File: config.mk
export PLATFORM = ihp-sg13g2
export DESIGN_NAME = token_access_arbiter
export DESIGN_NICKNAME = d
export VERILOG_FILES = /design/src/rtl/token_access_arbiter.sv
export SDC_FILE = /design/constraint.sdc
export NUM_CORES = 1
export LEC_CHECK = 0
export BUFFER_PORTS_ARGS = -buffer_cell sg13g2_buf_2
export CORE_MARGIN = 17
export CORE_UTILIZATION = 56
export DETAILED_ROUTE_END_ITERATION = 7
export PLACE_DENSITY = 0.83
export RECOVER_POWER = 100
export SLEW_MARGIN = 10
export SYNTH_ARGS = -nofsm -noshare
export SYNTH_HDL_FRONTEND = slang
export SYNTH_SLANG_ARGS = --single-unit
File: constraint.sdc
create_clock -name clock -period 1.9 [get_ports clock]
set_input_delay 0.475 -clock clock [delete_from_list [all_inputs] [get_ports clock]]
set_output_delay 0.475 -clock clock [all_outputs]
set_load 0.05 [all_outputs]
File: src/rtl/token_access_arbiter.sv
// Round-robin arbiter for the token-authenticated P/Q time-data register path.
// Optional audit outputs (last_user, write_count) when TOKEN_ACCESS_ARBITER_AUDIT_EN is defined.
module token_access_arbiter #(
    parameter int NUM_USERS   = 4,
    parameter int TOKEN_W     = 3,
    parameter int DATA_W      = 8,
    parameter int MAX_FAIL    = 3,
    parameter int LOCK_CYCLES = 16,
    parameter int TIMEOUT     = 8
) (
    input  logic                           clock,
    input  logic                           reset,
    input  logic [TOKEN_W-1:0]             system_token,
    input  logic [NUM_USERS-1:0]           request,
    input  logic [NUM_USERS-1:0]           confirm,
    input  logic [NUM_USERS*TOKEN_W-1:0]   user_token,
    input  logic [NUM_USERS*DATA_W-1:0]    time_data,
    output logic [NUM_USERS-1:0]           grant,
    output logic                           busy,
    output logic                           auth_fail,
    output logic [NUM_USERS-1:0]           locked,
    output logic [DATA_W-1:0]              data_P,
    output logic [DATA_W-1:0]              data_Q
`ifdef TOKEN_ACCESS_ARBITER_AUDIT_EN
    ,
    output logic [$clog2(NUM_USERS)-1:0]   last_user,
    output logic [15:0]                    write_count
`endif
);

    localparam int PTR_W  = $clog2(NUM_USERS);
    localparam int TMO_W  = $clog2(TIMEOUT + 1);
    localparam int FAIL_W = $clog2(MAX_FAIL + 1);
    localparam int LOCK_W = $clog2(LOCK_CYCLES + 1);

    typedef enum logic [1:0] {
        ST_IDLE = 2'b00,
        ST_AUTH = 2'b01,
        ST_DATA = 2'b10
    } state_t;

    state_t               state_q, state_d;
    logic [NUM_USERS-1:0] grant_q, grant_d;
    logic [PTR_W-1:0]     owner_q, owner_d;
    logic [PTR_W-1:0]     rr_ptr_q, rr_ptr_d;
    logic [TMO_W-1:0]     tmo_q, tmo_d;
    logic                 auth_fail_q, auth_fail_d;
    logic [DATA_W-1:0]    data_p_q, data_p_d;
    logic [DATA_W-1:0]    data_q_q, data_q_d;

    logic [NUM_USERS-1:0] lock_vec;
    logic [NUM_USERS-1:0] eligible;
    logic [PTR_W-1:0]     cand;
    logic [PTR_W-1:0]     cand_k;
    logic                 found;
    logic [PTR_W-1:0]     next_ptr;
    logic                 req_g;
    logic                 conf_g;
    logic                 tok_ok;
    logic [DATA_W-1:0]    data_g;
    logic                 rel_grant;
    logic                 pass_evt;
    logic                 fail_evt;
    logic                 write_evt;

    assign eligible = request & ~lock_vec;
    assign req_g    = request[owner_q];
    assign conf_g   = confirm[owner_q];
    assign tok_ok   = (user_token[int'(owner_q)*TOKEN_W +: TOKEN_W] == system_token);
    assign data_g   = time_data[int'(owner_q)*DATA_W +: DATA_W];
    assign next_ptr = (owner_q == PTR_W'(NUM_USERS - 1)) ? '0 : owner_q + PTR_W'(1);

    // Rotating priority search starting at rr_ptr
    always_comb begin
        found  = 1'b0;
        cand   = '0;
        cand_k = '0;
        for (int k = 0; k < NUM_USERS; k++) begin
            cand_k = PTR_W'((int'(rr_ptr_q) + k) % NUM_USERS);
            if (!found && eligible[cand_k]) begin
                found = 1'b1;
                cand  = cand_k;
            end
        end
    end

    // Per-user fail counter and lockout timer
    generate
        for (genvar gi = 0; gi < NUM_USERS; gi++) begin : g_user
            logic [FAIL_W-1:0] fail_cnt_q, fail_cnt_d;
            logic [LOCK_W-1:0] lock_timer_q, lock_timer_d;
            logic              is_owner;
            logic              lock_set;

            assign is_owner     = (owner_q == PTR_W'(gi));
            assign lock_vec[gi] = (lock_timer_q != '0);

            always_comb begin
                fail_cnt_d   = fail_cnt_q;
                lock_set     = 1'b0;
                lock_timer_d = lock_timer_q;
                if (is_owner && pass_evt) begin
                    fail_cnt_d = '0;
                end else if (is_owner && fail_evt) begin
                    if (fail_cnt_q == FAIL_W'(MAX_FAIL - 1)) begin
                        fail_cnt_d = '0;
                        lock_set   = 1'b1;
                    end else begin
                        fail_cnt_d = fail_cnt_q + FAIL_W'(1);
                    end
                end
                if (lock_set) begin
                    lock_timer_d = LOCK_W'(LOCK_CYCLES);
                end else if (lock_timer_q != '0) begin
                    lock_timer_d = lock_timer_q - LOCK_W'(1);
                end
            end

            always_ff @(posedge clock) begin
                if (reset) begin
                    fail_cnt_q   <= '0;
                    lock_timer_q <= '0;
                end else begin
                    fail_cnt_q   <= fail_cnt_d;
                    lock_timer_q <= lock_timer_d;
                end
            end
        end
    endgenerate

    // State and datapath registers
    always_ff @(posedge clock) begin
        if (reset) begin
            state_q     <= ST_IDLE;
            grant_q     <= '0;
            owner_q     <= '0;
            rr_ptr_q    <= '0;
            tmo_q       <= '0;
            auth_fail_q <= 1'b0;
            data_p_q    <= '0;
            data_q_q    <= '0;
        end else begin
            state_q     <= state_d;
            grant_q     <= grant_d;
            owner_q     <= owner_d;
            rr_ptr_q    <= rr_ptr_d;
            tmo_q       <= tmo_d;
            auth_fail_q <= auth_fail_d;
            data_p_q    <= data_p_d;
            data_q_q    <= data_q_d;
        end
    end

    // Next-state logic
    always_comb begin
        state_d     = state_q;
        grant_d     = grant_q;
        owner_d     = owner_q;
        rr_ptr_d    = rr_ptr_q;
        tmo_d       = tmo_q;
        auth_fail_d = 1'b0;
        data_p_d    = data_p_q;
        data_q_d    = data_q_q;
        rel_grant   = 1'b0;
        pass_evt    = 1'b0;
        fail_evt    = 1'b0;
        write_evt   = 1'b0;

        case (state_q)
            ST_IDLE: begin
                grant_d = '0;
                if (found) begin
                    owner_d = cand;
                    grant_d = NUM_USERS'(1) << cand;
                    state_d = ST_AUTH;
                    tmo_d   = '0;
                end
            end
            ST_AUTH: begin
                if (!req_g) begin
                    rel_grant = 1'b1;
                end else if (conf_g) begin
                    if (tok_ok) begin
                        state_d  = ST_DATA;
                        tmo_d    = '0;
                        pass_evt = 1'b1;
                    end else begin
                        auth_fail_d = 1'b1;
                        fail_evt    = 1'b1;
                        rel_grant   = 1'b1;
                    end
                end else if (tmo_q == TMO_W'(TIMEOUT - 1)) begin
                    rel_grant = 1'b1;
                end else begin
                    tmo_d = tmo_q + TMO_W'(1);
                end
            end
            ST_DATA: begin
                if (!req_g) begin
                    rel_grant = 1'b1;
                end else if (conf_g) begin
                    data_q_d  = data_p_q;
                    data_p_d  = data_g;
                    write_evt = 1'b1;
                    rel_grant = 1'b1;
                end else if (tmo_q == TMO_W'(TIMEOUT - 1)) begin
                    rel_grant = 1'b1;
                end else begin
                    tmo_d = tmo_q + TMO_W'(1);
                end
            end
            default: begin
                state_d = ST_IDLE;
                grant_d = '0;
                tmo_d   = '0;
            end
        endcase

        if (rel_grant) begin
            grant_d  = '0;
            state_d  = ST_IDLE;
            tmo_d    = '0;
            rr_ptr_d = next_ptr;
        end
    end

    // Outputs
    always_comb begin
        grant     = grant_q;
        busy      = (state_q != ST_IDLE);
        auth_fail = auth_fail_q;
        locked    = lock_vec;
        data_P    = data_p_q;
        data_Q    = data_q_q;
    end

`ifdef TOKEN_ACCESS_ARBITER_AUDIT_EN
    logic [PTR_W-1:0] last_user_q, last_user_d;
    logic [15:0]      write_count_q, write_count_d;

    always_comb begin
        last_user_d   = last_user_q;
        write_count_d = write_count_q;
        if (write_evt) begin
            last_user_d   = owner_q;
            write_count_d = write_count_q + 16'd1;
        end
    end

    always_ff @(posedge clock) begin
        if (reset) begin
            last_user_q   <= '0;
            write_count_q <= '0;
        end else begin
            last_user_q   <= last_user_d;
            write_count_q <= write_count_d;
        end
    end

    assign last_user   = last_user_q;
    assign write_count = write_count_q;
`endif

endmodule
-- Word level (Yosys, flattened, before mapping)
Index checks and enable logic that the tools add are counted.
- bits in writable memories: 0
- ROM bits: 0
- register bits: 59
- bits in latches: 0
- bits of input ports: 57
- output and inout port bits: 26
- memories: 0
- logic and storage cells: 176
- muxes and demuxes: 74
- bitwise gates (word level): 3
- $add $sub $neg: 13
- multiply operators: 1
- divide/modulo/power cells: 0
- equal/unequal tests: 18
- shifts and indexed selects: 3
- reductions and logical operators: 39
- magnitude comparators: 5
- operators by type and width (cell ; count):
    two-way mux 5 bit ; 8
    two-way mux 1 bit ; 35
    two-way mux 4 bit ; 8
    variable part select 32 x 6 -> 8 bit ; 1
    two-way mux 2 bit ; 13
    nonzero test 5 bit ; 4
    OR reduction 2 bit ; 10
    subtractor 5 x 1 -> 5 bit (second input constant) ; 4
    < comparator 2 x 3 -> 1 bit (second input constant) ; 5
    equality test 2 bit (second input constant) ; 7
    adder 2 x 1 -> 2 bit (second input constant) ; 6
    binary-select mux 1 bit (select 2 bit) ; 6
    inequality test 2 bit (second input constant) ; 6
    one-hot mux 4 bit (3 select lines) ; 1
    variable part select 12 x 5 -> 3 bit ; 1
    logical AND 1 bit ; 11
    AND reduction 5 bit ; 2
    nonzero test 2 bit ; 5
    one-hot mux 4 bit (2 select lines) ; 1
    one-hot mux 2 bit (3 select lines) ; 1
    adder 2 bit (second input constant) ; 2
    adder 4 x 1 -> 4 bit (second input constant) ; 1
    AND 4 bit ; 1
    equality test 2 x 1 -> 1 bit (second input constant) ; 2
    12 further kinds ; 15

-- Depth between registers and ports, before layout
Gate-level depths: netlist (run 1).
- word-level depth: 18
- gate-level depth with buffers: 9
- depth with buffers taken out: 6

-- Worst setup path after synthesis (run 1)
Ideal clock, no wire load.
- path type: input -> register
- start: input port confirm[2]
- end: register state_q[0]
- setup time: 0.134 ns
- path slack: 0.483 ns
- arrival: 1.283 ns
- stages on the path: 8
- cells stage by stage: mux4_1 and2_1 buf_2 nand2_1 nor3_1 a22oi_1 buf_4 nor4_2
- word-level cells in the longest chain between the ends: 6
- elaborated cells on any way between the ends: 10
- classes of those cells: eq/ne (1); mux (7); reduce/logical (2)
- ends and longest elaborated chain (what ; line ; source):
    from (decl) ; 15 ; input logic [NUM_USERS-1:0] confirm,
    binary-select mux 1 bit (select 2 bit) (*) ; 68 ; assign conf_g = confirm[owner_q];
    two-way mux 1 bit (not written as such) (*) ; 68 ;
    two-way mux 1 bit (on tied branches) ; 201, 182 ;
    two-way mux 1 bit (on tied branches) ; 199, 180 ;
    one-hot mux 1 bit (2 select lines) ; 169 ; case (state_q)
    OR reduction 2 bit (no line) ; - ;
    to (signal assigned) ; 143 ; state_q <= state_d;
    to (decl) ; 42 ; state_t state_q, state_d;
Mark *: on every way between the ends. The rest lies on a longest branch, timed or not. The select of a mux whose other input is x is not followed.
A chain may end at the register's enable or synchronous reset.

-- Worst setup path in the final report (run 1)
- start: register g_user[1].lock_timer_q[0]
- end: output port locked[1]
- word-level cells in the longest chain between the ends: 1
- ends and longest elaborated chain (what ; line ; source):
    from (decl) ; 91 ; logic [LOCK_W-1:0] lock_timer_q, lock_timer_d;
    from (signal assigned) ; 125 ; lock_timer_q <= lock_timer_d;
    nonzero test 5 bit ; 96 ; assign lock_vec[gi] = (lock_timer_q != '0);
    to (decl) ; 21 ; output logic [NUM_USERS-1:0] locked,
No other way between the ends.

==> out/qor.csv, run 1 <==
stage;metric;value;unit
run_status;status;complete, but fails checks;
run_status;failing checks;max-fanout violations;
synth;Synth Flop Type;dfrbpq_1;
power;P_leak;227;nW
sta;Max-Slew Margin vs Limit;0.856;
global_route;total congestion overflow;0;
synth;Synth warnings;1;
worst_hold_path;Hold WC Path Type;reg -> reg;
setup_path;WP data arrival;1.27;ns
cts;CTS Sinks;59;
setup_path;CP max FO;6;
setup_path;CP Buf/Inv Count;2;
sta;Period minus WS final;1.75;ns
run;MaxCap Viol Count;0;
drt;Metal3 routed WL;5730;um
die;core area;10800;um2
cts;CTS clk-pin slew, worst paths;0.03;ns
synth;post-synth top area share;0.458;
die;Initial Util;0.586;
die;Rows;27;
cts;latest clock arrival within the worst-skew pair;0.33;ns
synth;Netlist cell types;35;
synth;cell count after synthesis;387;
cts;H-tree Lvls;4;
synth;#FFs+latches synth;59;
setup_path;Setup crit start;g_user[1].lock_timer_q[0];
drt;Metal2 wire length;6550;um
setup_path;CP delay by family, top;simple AND/OR/NAND/NOR gates;
drt;Routed wire per std cell;22.9;um
synth;sequential area share after synthesis;0.458;
cells_and_area;layout net count;606;
global_route;largest net degree at the start of global routing;17;
synth;Syn Area/Cell;16.3;um2
setup_path;CP max-delay cell;nor4_1;
drt;Metal4 wire length;382;um
place;DP Area;7420;um2
setup_path;CP startpoint kind;register;
sta;max-fanout violation count;1;
die;Die Span Y;140;um
setup_path;CP Capture Type;primary output;
cts;CTS tree;built;
cells_and_area;share of layout cells above drive strength 1;0.143;
sta;part of the cycle the worst path needs;0.921;
worst_hold_path;Worst Hold Launch;tmo_q[3];
cells_and_area;antenna cells;0;
drt;Initial DRC Count;211;
cts;clk buf depth;2;
sta;RSZ-0062 raised after global routing;no;
setup_path;reg-to-reg startpoint;owner_q[1];
place;IO Port Bufs;82;
sta;Final Hold Viols;0;
setup_path;Worst EP required;1.42;ns
sta;count of final setup violators;0;
drt;Initial DRT Pass Iterations;5;
sta;TNS Setup;0;ns
global_route;first-pass GRT wire length;20100;um
cells_and_area;most frequent cells in the layout;dfrbpq_1, tiehi, nand2_1;
cts;hold_buf cts;0;
die;die width;140;um
die;Tapcells;0;
synth;synth top area cells;dfrbpq_1, a21oi_1, nand2_1;
sta;Worst Tran Pin Value;0.361;ns
cells_and_area;Util after Layout;0.720;
global_route;initial antenna violation count;0;
place;Final Wtd Congestion;0.594;
cts;Clock Tree Root;buf_4;
synth;largest area contributor in the netlist;dfrbpq_1;
sta;f_max;572;MHz
die;Die ar.;19700;um2
power;worst vdd ir;0.00912;V
sta;Final Max Slew Viols;0;
cells_and_area;cell area after layout;7760;um2
drt;Residual DRC;0;
power;power per cell area;607;nW/um2
global_route;gr usage total;0.0908;
synth;Post-Syn Area;6320;um2
global_route;vias in the first global route;3253;
setup_path;Cell Chain, Critical Path;nor4_1, and2_1, inv_1, buf_2;
cts;Num CTS Buffers;17;
cts;PostCTS Resize Cnt;0;
sta;clock skew;0.00617;ns
drt;ANT nets after route;0;
cts;Post-CTS Setup Inserts;0;
drt;DR vias;3192;
setup_path;Worst path max stage delay;0.33;ns
place;HPWL Detailed;10100;um
drt;drt total wl;12700;um
cells_and_area;Area Overhead vs Synth;22.9;%
die;I/O pins;83;
setup_path;Setup CP Type;reg -> out;
drt;vias per cell;5.78;
## worst paths after layout
check | end | slack (ns) | cells after the start
setup / recovery | locked[1] | 0.15 | 4
hold / removal | tmo_q[3] | 0.29 | 1
setup reg to reg | rr_ptr_q[0] | 0.30 | 6
hold reg to reg | tmo_q[3] | 0.29 | 1
## sequential cells by signal (all words and copies together), names as in the netlist
register             flops
data_Q                   8
tmo_q                    4
g_user.lock_timer_q     20
auth_fail                1
data_P                   8
owner_q                  2
rr_ptr_q                 2
grant                    4
g_user.fail_cnt_q        8
state_q                  2
## kinds of logic (layout without fill, tap and decap cells)
kind of cell              after synthesis  count (layout)  synth area share
AOI/OAI and AO/OA                      77              77             0.118
xor gates and xnor gates                6               6            0.0138
muxes                                  16              16            0.0807
DFF                                    59              59             0.458
other                                   1              59           0.00115
and+or+nand+nor                       188             188             0.275
buffers and inverters                  40             147            0.0534
## metal layers
metal / vias to the layer above / track usage / share of wire
Metal2: 1418 / 0.228 / 0.52
Metal3: 74 / 0.145 / 0.45
Metal5: - / 0 / 0
Metal1: 1700 / - / -
Metal4: 0 / 0 / 0.030
## through the flow
stage                     hold slack, ns  total power [mW]  instances  setup slack, ns
final                              0.288              4.71        552            0.151
after global routing               0.303              4.96        552          0.00759
after CTS                          0.291              4.76        552            0.149
after detailed placement           0.282              3.74        530            0.176
after global placement             0.278              3.69        530            0.281
after floorplan                    0.262              3.43        445            0.483
## where the power goes
part | total (mW) | switching (mW) | internal, mW
sequential | 2.08 | 0.139 | 1.94
combinational | 1.63 | 0.935 | 0.695
clock | 1.00 | 0.360 | 0.641
## layout make-up
| cell class | count | area, um2 |
|---|---|---|
| Inverter | 21 | 114 |
| Multi-Input combinational cell | 287 | 3050 |
| Sequential cell | 59 | 2890 |
| Clock buffer | 17 | 392 |
| Tie cell | 59 | 428 |
| Fill cell | 514 | 3010 |
| Timing Repair Buffer | 104 | 858 |
| Clock inverter | 5 | 27.2 |
## Yosys cell counts, types with 9 or more instances
library cell  instances
nor2_1               18
buf_1                 9
nor2b_1              14
mux4_1               11
dfrbpq_1             59
nand3_1              14
nand2b_1              9
nand2_1              58
o21ai_1              15
a21oi_1              49
nor3_1               20
and2_1                9
nor4_1               12
inv_1                21
Note: power is estimated with default switching activity, not from simulation.
==> inputs of run 2 (changes only) <==
--- a/config.mk
+++ b/config.mk
@@ -8,6 +8,7 @@
 export BUFFER_PORTS_ARGS = -buffer_cell sg13g2_buf_2
 export CORE_MARGIN = 17
 export CORE_UTILIZATION = 56
+export CTS_BUF_LIST = sg13g2_buf_16
 export DETAILED_ROUTE_END_ITERATION = 7
 export PLACE_DENSITY = 0.83
 export RECOVER_POWER = 100
==> out/qor.csv, run 2 (synthesis gave the netlist of run 1 again) <==
stage;metric;value;unit;change
cells_and_area;share of layout cells above drive strength 1;0.143;;unchanged
cts;Post-CTS Setup Inserts;0;;unchanged
power;Pwr Total;5.48;mW;was 4.71 mW
setup_path;Worst path max stage delay;0.33;ns;about the same
setup_path;WP data arrival;1.20;ns;was 1.27 ns
sta;max-fanout violation count;1;;unchanged
sta;TNS Setup;0;ns;unchanged
cells_and_area;most frequent cells in the layout;dfrbpq_1, tiehi, nand2_1;;unchanged
drt;Initial DRC Count;176;;was 211
worst_hold_path;Hold WC Path Type;reg -> reg;;unchanged
run;MaxCap Viol Count;0;;unchanged
cells_and_area;Layout Cells excl Fill;552;;unchanged
setup_path;Cell Chain, Critical Path;nor4_1, and2_1, inv_1, buf_1;;was nor4_1, and2_1, inv_1, buf_2
cts;CTS tree;built;;unchanged
setup_path;Worst EP required;1.42;ns;about the same
die;core area;10800;um2;unchanged
die;Rows;27;;unchanged
run_status;status;complete, but fails checks;;unchanged
drt;DR vias;3221;;was 3192
global_route;total congestion overflow;0;;unchanged
cts;H-tree Lvls;4;;unchanged
place;Final Wtd Congestion;0.594;;unchanged
power;P_leak;219;nW;was 227 nW
setup_path;CP startpoint kind;register;;unchanged
global_route;gr usage total;0.0931;;was 0.0908
sta;f_max;598;MHz;was 572 MHz
die;Initial Util;0.586;;unchanged
global_route;largest net degree at the start of global routing;17;;unchanged
die;die width;140;um;unchanged
die;Die ar.;19700;um2;unchanged
drt;vias per cell;5.84;;was 5.78
global_route;initial antenna violation count;0;;unchanged
cts;Num CTS Buffers;17;;unchanged
sta;clock skew;0.00619;ns;was 0.00617 ns
cts;clk buf depth;2;;unchanged
sta;Final Max Slew Viols;0;;unchanged
global_route;first-pass GRT wire length;20500;um;was 20100 um
sta;Final Hold Viols;0;;unchanged
setup_path;CP delay by family, top;simple AND/OR/NAND/NOR gates;;unchanged
sta;part of the cycle the worst path needs;0.881;;was 0.921
cells_and_area;Top reg by flops;g_user.lock_timer_q;;unchanged
cells_and_area;Area Overhead vs Synth;29.0;%;was 22.9%
die;Tapcells;0;;unchanged
run_status;failing checks;max-fanout violations;;unchanged
drt;Routed wire per std cell;23.4;um;was 22.9 um
cts;Clock Tree Root;buf_16;;was buf_4
cts;PostCTS Resize Cnt;0;;unchanged
setup_path;CP Capture Type;primary output;;unchanged
cells_and_area;layout net count;606;;unchanged
setup_path;Reg2Reg Depth;6;;unchanged
sta;Max-Slew Margin vs Limit;0.849;;was 0.856
drt;Initial DRT Pass Iterations;4;;was 5
place;HPWL Detailed;10100;um;unchanged
drt;drt total wl;12900;um;was 12700 um
drt;Metal2 wire length;6910;um;was 6550 um
cells_and_area;antenna cells;0;;unchanged
die;I/O pins;83;;unchanged
cts;CTS clk-pin slew, worst paths;0.02;ns;was 0.03 ns
place;IO Port Bufs;82;;unchanged
global_route;vias in the first global route;3265;;was 3253
cts;latest clock arrival within the worst-skew pair;0.21;ns;was 0.33 ns
drt;ANT nets after route;0;;unchanged
place;Placed Cells;530;;unchanged
sta;RSZ-0062 raised after global routing;no;;unchanged
sta;count of final setup violators;0;;unchanged
worst_hold_path;hold path depth;1;;unchanged
power;worst vdd ir;0.0110;V;was 0.00912 V
sta;Period minus WS final;1.67;ns;was 1.75 ns
setup_path;CP max-delay cell;nor4_1;;unchanged
setup_path;Setup CP Type;reg -> out;;unchanged
setup_path;Crit path depth;4;;unchanged
drt;Metal4 wire length;290;um;was 382 um
cts;CTS Sinks;59;;unchanged
sta;Worst Tran Pin Value;0.377;ns;was 0.361 ns
power;power per cell area;673;nW/um2;was 607 nW/um2
drt;Metal3 routed WL;5690;um;was 5730 um
die;Die Span Y;140;um;unchanged
drt;Residual DRC;0;;unchanged
cts;hold_buf cts;0;;unchanged
cells_and_area;max reg flops;20;;unchanged
setup_path;CP max FO;6;;unchanged
setup_path;CP Buf/Inv Count;2;;unchanged
-- run 2: final timing paths --
| check | start | end | slack [ns] |
|---|---|---|---|
| hold / removal | tmo_q[3] | tmo_q[3] | 0.28 |
| setup / recovery | g_user[1].lock_timer_q[0] | locked[1] | 0.23 |
| setup reg to reg | owner_q[1] | g_user[1].lock_timer_q[3] | 0.29 |
| hold reg to reg | tmo_q[3] | tmo_q[3] | 0.28 |
-- run 2: routing by layer --
metal,share of wire,vias to the layer above,track usage
Metal3,0.44,76,0.142
Metal2,0.54,1444,0.243
Metal4,0.022,0,0
Metal1,-,1701,-
Metal5,0,-,0
-- run 2: where the power goes --
group	switching, mW	internal (mW)	total, mW
registers	0.139	1.95	2.09
clock network	0.463	1.29	1.76
logic	0.944	0.693	1.64
-- run 2: per-stage QoR --
step | hold WS, ns | worst slack, ns | util | area [um2]
floorplan | 0.262 | 0.483 | - | 6740
global placement | 0.278 | 0.281 | 0.688 | 7420
detailed placement | 0.282 | 0.176 | 0.688 | 7420
CTS | 0.289 | 0.271 | 0.762 | 8220
global route | 0.300 | 0.101 | 0.756 | 8150
finish | 0.283 | 0.227 | 0.756 | 8150
-- run 2: worst reg2reg max path: stages (launching register included) --
cell	delay (ns)
dfrbpq_1	0.35
mux2_1	0.23
xnor2_1	0.13
nand3b_1	0.11
a21oi_2	0.16
nor4_1	0.38
nor3_1	0.11
-- run 2: layout make-up --
class,instances,area (um2)
Clock buffer,17,771
Clock inverter,5,27.2
Fill cell,473,2630
Inverter,21,114
Multi-Input combinational cell,287,3060
Sequential cell,59,2890
Tie cell,59,428
Timing Repair Buffer,104,856
==> inputs of run 3 (changes only) <==
--- a/config.mk
+++ b/config.mk
@@ -6,7 +6,6 @@
 export NUM_CORES = 1
 export LEC_CHECK = 0
 export BUFFER_PORTS_ARGS = -buffer_cell sg13g2_buf_2
-export CORE_MARGIN = 17
 export CORE_UTILIZATION = 56
 export CTS_BUF_LIST = sg13g2_buf_16
 export DETAILED_ROUTE_END_ITERATION = 7
==> out/qor.csv, run 3 (synthesis gave the netlist of run 1 again) <==
stage;metric;value;unit;change
drt;vias per cell;5.84;;about the same
drt;Residual DRC;0;;unchanged
die;Die Span Y;141;um;was 140 um
die;Rows;27;;unchanged
die;Die ar.;19900;um2;was 19700 um2
drt;Routed wire per std cell;23.5;um;was 23.4 um
global_route;largest net degree at the start of global routing;17;;unchanged
cts;Post-CTS Setup Inserts;0;;unchanged
global_route;total congestion overflow;0;;unchanged
drt;DR vias;3222;;was 3221
cts;CTS tree;built;;unchanged
setup_path;Worst EP required;1.42;ns;about the same
drt;Initial DRC Count;241;;was 176
power;power per cell area;674;nW/um2;was 673 nW/um2
cts;CTS Sinks;59;;unchanged
sta;Final WS setup;0.240;ns;was 0.227 ns
cells_and_area;most frequent cells in the layout;dfrbpq_1, tiehi, nand2_1;;unchanged
global_route;gr usage total;0.0945;;was 0.0931
drt;Initial DRT Pass Iterations;4;;unchanged
cells_and_area;Reg area;2890;um2;unchanged
setup_path;worst setup path endpoint;locked[1];;unchanged
cts;Num CTS Buffers;17;;unchanged
die;I/O pins;83;;unchanged
setup_path;CP Capture Type;primary output;;unchanged
setup_path;WP data arrival;1.19;ns;was 1.20 ns
sta;Final Max Slew Viols;0;;unchanged
cells_and_area;Area Overhead vs Synth;29.0;%;about the same
sta;part of the cycle the worst path needs;0.874;;was 0.881
place;IO Port Bufs;82;;unchanged
cells_and_area;max reg flops;20;;unchanged
sta;count of final setup violators;0;;unchanged
sta;clock skew;0.00442;ns;was 0.00619 ns
global_route;first-pass GRT wire length;20800;um;was 20500 um
cts;H-tree Lvls;4;;unchanged
die;core area;10800;um2;unchanged
power;worst vdd ir;0.00905;V;was 0.0110 V
die;die width;141;um;was 140 um
setup_path;Reg2Reg Depth;6;;unchanged
sta;Period minus WS final;1.66;ns;was 1.67 ns
setup_path;reg-to-reg startpoint;owner_q[1];;unchanged
cells_and_area;antenna cells;0;;unchanged
cells_and_area;cell area after layout;8150;um2;about the same
drt;ANT nets after route;0;;unchanged
cells_and_area;share of layout cells above drive strength 1;0.145;;was 0.143
sta;f_max;602;MHz;was 598 MHz
cts;latest clock arrival within the worst-skew pair;0.21;ns;about the same
setup_path;Setup CP Type;reg -> out;;unchanged
sta;max-fanout violation count;1;;unchanged
cells_and_area;layout net count;606;;unchanged
die;Initial Util;0.586;;unchanged
sta;Worst Tran Pin Value;0.450;ns;was 0.377 ns
drt;drt total wl;13000;um;was 12900 um
sta;Final Hold Viols;0;;unchanged
setup_path;worst flop-to-flop path endpoint;g_user[1].lock_timer_q[2];;was g_user[1].lock_timer_q[3]
power;P_leak;216;nW;was 219 nW
run;MaxCap Viol Count;0;;unchanged
sta;Max-Slew Margin vs Limit;0.820;;was 0.849
setup_path;internal reg-to-reg setup slack;0.29;ns;about the same
worst_hold_path;Hold WC Path Type;reg -> reg;;unchanged
cells_and_area;fillcell total;479;;was 473
place;pre-CTS setup slack;0.170;ns;was 0.176 ns
cts;clk buf depth;2;;unchanged
cts;hold_buf cts;0;;unchanged
cts;PostCTS Resize Cnt;0;;unchanged
place;DP Area;7420;um2;unchanged
die;Tapcells;0;;unchanged
setup_path;CP max FO;6;;unchanged
place;HPWL Detailed;10300;um;was 10100 um
run_status;failing checks;max-fanout violations;;unchanged
cts;Clock Tree Root;buf_16;;unchanged
sta;RSZ-0062 raised after global routing;no;;unchanged
cells_and_area;multi-input logic area;3060;um2;unchanged
power;Pwr Total;5.49;mW;was 5.48 mW
global_route;initial antenna violation count;0;;unchanged
cells_and_area;Top reg by flops;g_user.lock_timer_q;;unchanged
cts;CTS clk-pin slew, worst paths;0.02;ns;about the same
run_status;status;complete, but fails checks;;unchanged
place;Final Wtd Congestion;0.574;;was 0.594
global_route;vias in the first global route;3315;;was 3265
setup_path;Setup crit start;g_user[1].lock_timer_q[0];;unchanged
setup_path;CP startpoint kind;register;;unchanged
sta;TNS Setup;0;ns;unchanged
==> run 3: cell types whose count changed in the layout (fill, tap and decap cells not counted) <==
| cell | before | now |
|---|---|---|
| buf_1 | 48 | 47 |
| buf_2 | 56 | 57 |
==> run 3: routing by layer <==
layer,GRT usage,wire length (um)
Metal2,0.235,6800
Metal3,0.151,5730
Metal5,0,0
Metal4,0.00164,458
==> run 3: how the worst min path moves through the flow <==
stage / startpoint / cells past startpoint / end / slack (ns)
4_1_cts: tmo_q[3] / 1 / tmo_q[3] / 0.29
6_report: tmo_q[3] / 1 / tmo_q[3] / 0.29
5_1_grt: tmo_q[3] / 1 / tmo_q[3] / 0.29
3_5_place_dp: tmo_q[3] / 1 / tmo_q[3] / 0.28
3_3_place_gp: tmo_q[3] / 1 / tmo_q[3] / 0.28
2_1_floorplan: tmo_q[3] / 1 / tmo_q[3] / 0.26
==> run 3: power by group <==
group | internal [mW] | switching, mW | total (mW)
clock network | 1.29 | 0.457 | 1.75
logic | 0.697 | 0.952 | 1.65
registers | 1.95 | 0.142 | 2.09
total | 3.94 | 1.55 | 5.49
==> run 3: worst max-delay path: stages (launching register included) <==
cell      delay, ns
dfrbpq_1       0.22
nor4_1         0.34
and2_1         0.21
inv_1          0.04
buf_1          0.18
==> run 3: cell type report <==
cell class / instances / share of cell area
Multi-Input combinational cell: 287 / 0.375
Sequential cell: 59 / 0.355
Timing Repair Buffer: 104 / 0.105
Clock buffer: 17 / 0.0946
Tie cell: 59 / 0.0525
Inverter: 21 / 0.0140
Clock inverter: 5 / 0.00334
==> run 3: stage by stage <==
stage,util,hold slack (ns),std cells
final,0.756,0.286,552
after floorplan,-,0.262,445
after detailed placement,0.688,0.277,530
after global routing,0.756,0.293,552
after CTS,0.762,0.288,552
after global placement,0.688,0.278,530
